**config.mk**
```make
export PLATFORM = asap7
export DESIGN_NAME = bp_gshare
export DESIGN_NICKNAME = d
export VERILOG_FILES = /design/src/rtl/bp_gshare.sv
export SDC_FILE = /design/constraint.sdc
export NUM_CORES = 2
export LEC_CHECK = 0
export BUFFER_PORTS_ARGS = -buffer_cell BUFx2_ASAP7_75t_R
export CORE_ASPECT_RATIO = 0.7
export CORE_MARGIN = 1
export CORE_UTILIZATION = 65
export CORNER = TC
export DETAILED_ROUTE_END_ITERATION = 6
export GPL_TIMING_DRIVEN = 1
export PLACE_DENSITY = 0.84
export RECOVER_POWER = 100
export SYNTH_ARGS = -nofsm -noshare
export SYNTH_HDL_FRONTEND = slang
export SYNTH_SLANG_ARGS = --single-unit
export TNS_END_PERCENT = 10
```
**constraint.sdc**
```tcl
# times in ps, capacitances in fF
create_clock -name clk -period 1090 [get_ports clk]
set_input_delay 218 -clock clk [delete_from_list [all_inputs] [get_ports clk]]
set_output_delay 218 -clock clk [all_outputs]
set_load 2 [all_outputs]
```
**src/rtl/bp_gshare.sv**
```systemverilog
// rtl/bp_gshare.sv - saturating-counter branch predictor, gshare indexing when BP_HIST_EN is defined
module bp_gshare #(
    parameter int PC_W    = 14,
    parameter int IDX_W   = 10,
    parameter int CTR_W   = 2,
    parameter int HIST_W  = 8,
    parameter int FETCH_W = 2
) (
    input  logic               clk,
    input  logic               rstn,
    input  logic [PC_W-1:0]    r_pc,
    output logic [FETCH_W-1:0] is_taken,
    output logic [HIST_W-1:0]  r_ghr,
    output logic               ready,
    input  logic               is_b_ope,
    input  logic               is_branch,
    input  logic [PC_W-1:0]    w_pc,
    input  logic [HIST_W-1:0]  w_ghr
);
    localparam int DEPTH = 2**IDX_W;
    localparam logic [CTR_W-1:0] WEAK_NT = CTR_W'((1 << (CTR_W-1)) - 1);
    localparam logic [CTR_W-1:0] CTR_MAX = '1;

    typedef enum logic {INIT, RUN} state_t;

    state_t             state_q, state_d;
    logic [IDX_W-1:0]   ptr_q;
    logic [CTR_W-1:0]   table_q [DEPTH];
    logic               upd;
    logic [IDX_W-1:0]   hist_r, hist_w;
    logic [IDX_W-1:0]   idx_w;
    logic [CTR_W-1:0]   ctr_w, ctr_nxt;
    logic [IDX_W-1:0]   lane_idx [FETCH_W];

    // Only the low IDX_W bits of either PC reach the table; lane wrap is implicit modulo 2**IDX_W.
    wire unused_pc = ^{r_pc, w_pc};

    assign upd = is_b_ope & ready;

`ifdef BP_HIST_EN
    logic [HIST_W-1:0] ghr_q;

    always_ff @(posedge clk or negedge rstn) begin
        if (!rstn)
            ghr_q <= '0;
        else if (upd)
            ghr_q <= HIST_W'({ghr_q, is_branch});
    end

    assign r_ghr  = ghr_q;
    assign hist_r = IDX_W'(ghr_q);
    assign hist_w = IDX_W'(w_ghr);
`else
    wire unused_w_ghr = ^w_ghr;

    assign r_ghr  = '0;
    assign hist_r = '0;
    assign hist_w = '0;
`endif

    always_ff @(posedge clk or negedge rstn) begin
        if (!rstn) begin
            state_q <= INIT;
            ptr_q   <= '0;
        end else begin
            state_q <= state_d;
            if (state_q == INIT)
                ptr_q <= ptr_q + IDX_W'(1);
        end
    end

    always_comb begin
        state_d = state_q;
        if (state_q == INIT && (&ptr_q))
            state_d = RUN;
    end

    always_comb begin
        ready = (state_q == RUN);
    end

    assign idx_w = w_pc[IDX_W-1:0] ^ hist_w;
    assign ctr_w = table_q[idx_w];

    always_comb begin
        ctr_nxt = ctr_w;
        if (is_branch) begin
            if (ctr_w != CTR_MAX)
                ctr_nxt = ctr_w + CTR_W'(1);
        end else begin
            if (ctr_w != '0)
                ctr_nxt = ctr_w - CTR_W'(1);
        end
    end

    // The sweep owns the table until RUN; resolved branches are dropped until then.
    always_ff @(posedge clk) begin
        if (state_q == INIT)
            table_q[ptr_q] <= WEAK_NT;
        else if (upd)
            table_q[idx_w] <= ctr_nxt;
    end

    always_comb begin
        lane_idx = '{default: '0};
        is_taken = '0;
        for (int i = 0; i < FETCH_W; i++) begin
            lane_idx[i] = (r_pc[IDX_W-1:0] + IDX_W'(i)) ^ hist_r;
            is_taken[i] = ready & table_q[lane_idx[i]][CTR_W-1];
        end
    end
endmodule

```
After elaboration in Yosys (flattened, before gate mapping)
Memories as Yosys holds them, arrays and structs flattened.
Cells that the tools add are included.

cells by class
  $add $sub $neg = 4
  multiply operators = 0
  divide/modulo/power cells = 0
  order comparisons = 0
  eq/ne operators = 1
  shift operators = 0
  muxes and demuxes = 10
  bitwise operators = 4
  reductions and logical operators = 4

operators by type and width
  kind                                                                number
  10-bit by 1-bit adder with 10-bit output, second input constant     2
  10-bit 2-to-1 mux                                                   1
  10-bit AND reduction                                                1
  2-bit 2-to-1 mux                                                    4
  1-bit 2-to-1 mux                                                    5
  1-bit AND                                                           3
  2-bit by 1-bit adder with 2-bit output, second input constant       1
  2-bit != test, second input constant                                1
  2-bit nonzero test                                                  1
  2-bit OR reduction                                                  1
  2-bit by 1-bit subtractor with 2-bit output, second input constant  1
  1-bit logical AND                                                   1
  1-bit NOT                                                           1

storage, ports and cells
  register bits after elaboration = 11
  bits in latches = 0
  RAM bits = 2,048
  memory bits (read-only) = 0
  input bits = 40
  output and inout port bits = 11
  logic and storage cells = 26
  memories kept = 1

memory list
  name     depth  width  rd ports  clocked after memory_dff  wr ports  line  source
  table_q  1,024  2      3         0                         1         28    logic [CTR_W-1:0] table_q [DEPTH];

Logic depth before layout (Yosys ltp)
  word-level depth = 6
  depth in mapped cells = 19
  mapped depth without buffers = 11

Least setup slack after synthesis
OpenSTA, ideal clock, no wires.

  path kind = input to output
  start point = input port r_pc[0]
  end point = output port is_taken[1]
  data arrival time = 611.3 ps
  data required time = 872.0 ps
  slack = 260.7 ps
  cell stages on the path = 13
  path buffers = 5
  cells stage by stage = BUFx2 -> AND3x1 -> BUFx2 -> XNOR2x2 -> BUFx2 -> BUFx2 -> BUFx2 -> OA211x2 -> OR3x1 -> AO32x1 -> OAI22x1 -> NAND2x1 -> OA211x2

on the way
  word-level cells in the longest chain between the ends = 3

RTL lines
  element                                   line  source
  start: declaration                        11    input logic [PC_W-1:0] r_pc,
  10-bit by 1-bit adder with 10-bit output  108   lane_idx[i] = (r_pc[IDX_W-1:0] + IDX_W'(i)) ^ hist_r;
  memory 1024 x 2 bit                       --
  1-bit AND                                 109   is_taken[i] = ready & table_q[lane_idx[i]][CTR_W-1];
  end: declaration                          12    output logic [FETCH_W-1:0] is_taken,

No other way between the ends.

Final worst setup path
  start point = input port w_pc[2]
  end point = memory table_q[314][0]

on the way
  word-level cells in the longest chain between the ends = 5
  elaborated cells on any way between the ends = 10
  classes of those cells = add/sub (2); eq/ne (1); mux (5); reduce/logical (1); memory (1)

RTL lines
  element                                                                    line    source
  start: declaration                                                         17      input logic [PC_W-1:0] w_pc,
  memory 1024 x 2 bit                                                        --
  2-bit by 1-bit subtractor with 2-bit output, or another cell as far along  92      ctr_nxt = ctr_w - CTR_W'(1);
  2-bit 2-to-1 mux, on equally long branches                                 91, 88
  2-bit 2-to-1 mux                                                           87      if (is_branch) begin
  2-bit 2-to-1 mux (no source line)                                          --
  end: declaration                                                           28

Parallel ways exist; a longest one is shown, timed or not.

==> impl_metrics.json <==
{
  "cts_tree": "built",
  "crit_required_ps": 1188,
  "yosysTopAreaCell": "DFFHQNx1",
  "grt_pass1_wl_um": 90900,
  "setup_viol": 904,
  "synth_cells": 14570,
  "syn-cell-area_mm2": 0.001827,
  "globalplace.congestion": 0.6837,
  "start_util_pct": 65.55,
  "core_area_mm2": 0.002788,
  "hold_ws_ps": 64.93,
  "cap_violations": 0,
  "io_pins": 51,
  "cts_setup_buffers": 0,
  "drtIter0Drc": 5841,
  "fin_nets": 13470,
  "drt-total-wl_um": 67130,
  "p_per_area_mw_per_mm2": 2718,
  "cts_max_path_buffers": 3,
  "skew_ps": 20.67,
  "final_cell_mix": "AO21x1 (2239), DFFHQNx1 (2048), OAI21x1 (1716)",
  "synth_ff_type": "DFFHQNx1",
  "violations": "slew limit, setup timing",
  "p_clk_share_pct": 41.0,
  "hold_buffers": 0,
  "dpl_worst_slack_ps": 66.46,
  "start_kind": "input port",
  "ys_seq_area_share_pct": 32.91,
  "arrival_ps": 1233,
  "overflow": 0,
  "end_kind": "register",
  "slew_viol_final": 280,
  "die_x_um": 65.37,
  "cts_buffers": 101,
  "synth_area_per_cell_um2": 0.1254,
  "tightest_slew_ps": 771.8,
  "grt_max_degree": 148,
  "clockRootBuffer": "BUFx16f",
  "drc": 0,
  "clock_sinks": 2059,
  "synth_top_area_share_pct": 32.68,
  "period_share_pct": 104.1,
  "htreeDepth": 3,
  "post_cts_resized": 0,
  "max_freq_ghz": 0.8809,
  "final_core_util_pct": 65.09,
  "finalPower_w": 0.004931,
  "p_sw_share_pct": 26.97,
  "p_switching_w": 0.001330,
  "die_h_um": 46.36,
  "firstDrtPassIters": 6,
  "synth_comb_area_leader": "compound AO/OA/AOI/OAI gates",
  "synthAdderAreaFrac_pct": 0.01436,
  "setup_slack_ps": -45.16,
  "synth-simple-area-share_pct": 14.71,
  "synth-compound-area-share_pct": 43.11,
  "setup_tns_ps": -18855,
  "rsz0062_at_grt": "false",
  "via_per_inst": 11.48,
  "grt_pass1_vias": 132900,
  "pwr-share-comb_pct": 14.0,
  "grt_usage_pct": 25.09,
  "synth.distinct_cells": 47,
  "layout_commonest_cell": "AO21x1",
  "criticalPathCategory": "input port to register",
  "synthTopCellsByArea": "DFFHQNx1 (33%), OAI21x1 (11%), AO21x1 (11%)",
  "num_vias": 160800,
  "portBuffers": 26,
  "ir_drop_v": 0.002395,
  "synth-warning-count": 1,
  "path_max_fanout": 53,
  "min_period_ps": 1135,
  "hold_class": "register to register",
  "area_delta_synth_final_pct": -0.6966,
  "seq_power_share_pct": 45.0,
  "wl_per_cell_um": 4.792,
  "path_clk_slew_ps": 18,
  "yosys.area_share.xor_xnor_pct": 0.1931,
  "clk_latency_ps": 123,
  "async_flop_share_pct": 0.5342,
  "ff2ff_path_depth": 7,
  "p_leak_nw": 1774,
  "outcome": "finished with violations",
  "place_hpwl_um": 39330,
  "slew_headroom_pct": -141.2,
  "hold_viol_final": 0,
  "drive_above_1_share_pct": 29.51,
  "std_cell_rows": 163,
  "hold_depth": 2,
  "synth-seq-cells": 2059,
  "diodes": 0,
  "design.die.area_mm2": 0.003030,
  "p_int_w": 0.003600,
  "postRouteAntennaNets": 0
}
cells by family after synthesis:
kind of cell | count (synthesis)
DFF | 2059
AOI/OAI and AO/OA | 7087
other | 2
xor gates and xnor gates | 22
buffers and inverters | 2353
and+or+nand+nor | 3041
adders and majority gates | 2
power by group through the flow:
stage          sequential (W)  combinational, W  clock [W]
2_1_floorplan         0.00230          0.000580          0
3_3_place_gp          0.00230          0.000655          0
3_5_place_dp          0.00230          0.000659          0
4_1_cts               0.00223          0.000660    0.00198
5_1_grt               0.00222          0.000678    0.00205
6_report              0.00222          0.000688    0.00202
layout make-up:
cell class	count	area, um2
fill	13080	973.2
clock buffer	160	56.77
tap	491	14.32
sequential	2059	601.4
clock inverter	29	3.310
tie	19	0.8311
multi-input combinational	10150	1060
inverter	638	28.27
timing repair buffer	462	49.15
worst max-delay path: stages:
cell,delay (ps)
BUFx5,30
INVx1,146
AND2x2,106
BUFx10,55
OA211x2,79
OR4x1,46
AO33x2,48
AND5x1,28
OR4x1,49
OA211x2,39
OAI21x1,14
MAJx2,57
BUFx2,73
BUFx10,52
OA21x2,44
cell usage after synthesis (76+ instances only):
master	n
AO221x1	266
OAI21x1	1716
OA22x2	231
OR4x1	140
BUFx2	1519
OR2x2	142
OA21x2	1112
DFFHQNx1	2048
OA222x2	95
NAND2x1	770
AOI211x1	185
AO21x1	2239
INVx1	636
OR3x1	1159
BUFx3	105
AND2x2	685
AOI21x1	76
OA211x2	916
final timing paths:
kind,startpoint,end,slack (ps)
worst max-delay path,w_pc[2],table_q[314][0],-45
worst min-delay path,table_q[451][0],table_q[451][0],65
worst max register to register,ready,table_q[412][0],290
worst min register to register,table_q[451][0],table_q[451][0],65
max in group asynchronous,rstn,ptr_q[9],958
min in group asynchronous,rstn,ptr_q[1],106
sequential cells by signal, summed over array words and instances, names as in the netlist:
signal / flops
table_q: 2048
ptr_q: 10
ready: 1
layer usage:
layer  up-vias  routed length [um]  global-route usage [%]
M7           -                  39                 0.09266
M6          26                 578                  0.1132
M5         536                5016                   10.11
M4        4468               18050                   19.39
M3       23420               27860                   44.98
M2       81890               15590                   50.34
M1       50450                   -                       -
metrics by stage:
step	std cells	area, um2
2_1_floorplan	14580	1828
3_3_place_gp	13820	1756
3_5_place_dp	13820	1756
4_1_cts	14010	1816
5_1_grt	14010	1814
6_report	14010	1814
(Power assumes the default switching activity.)
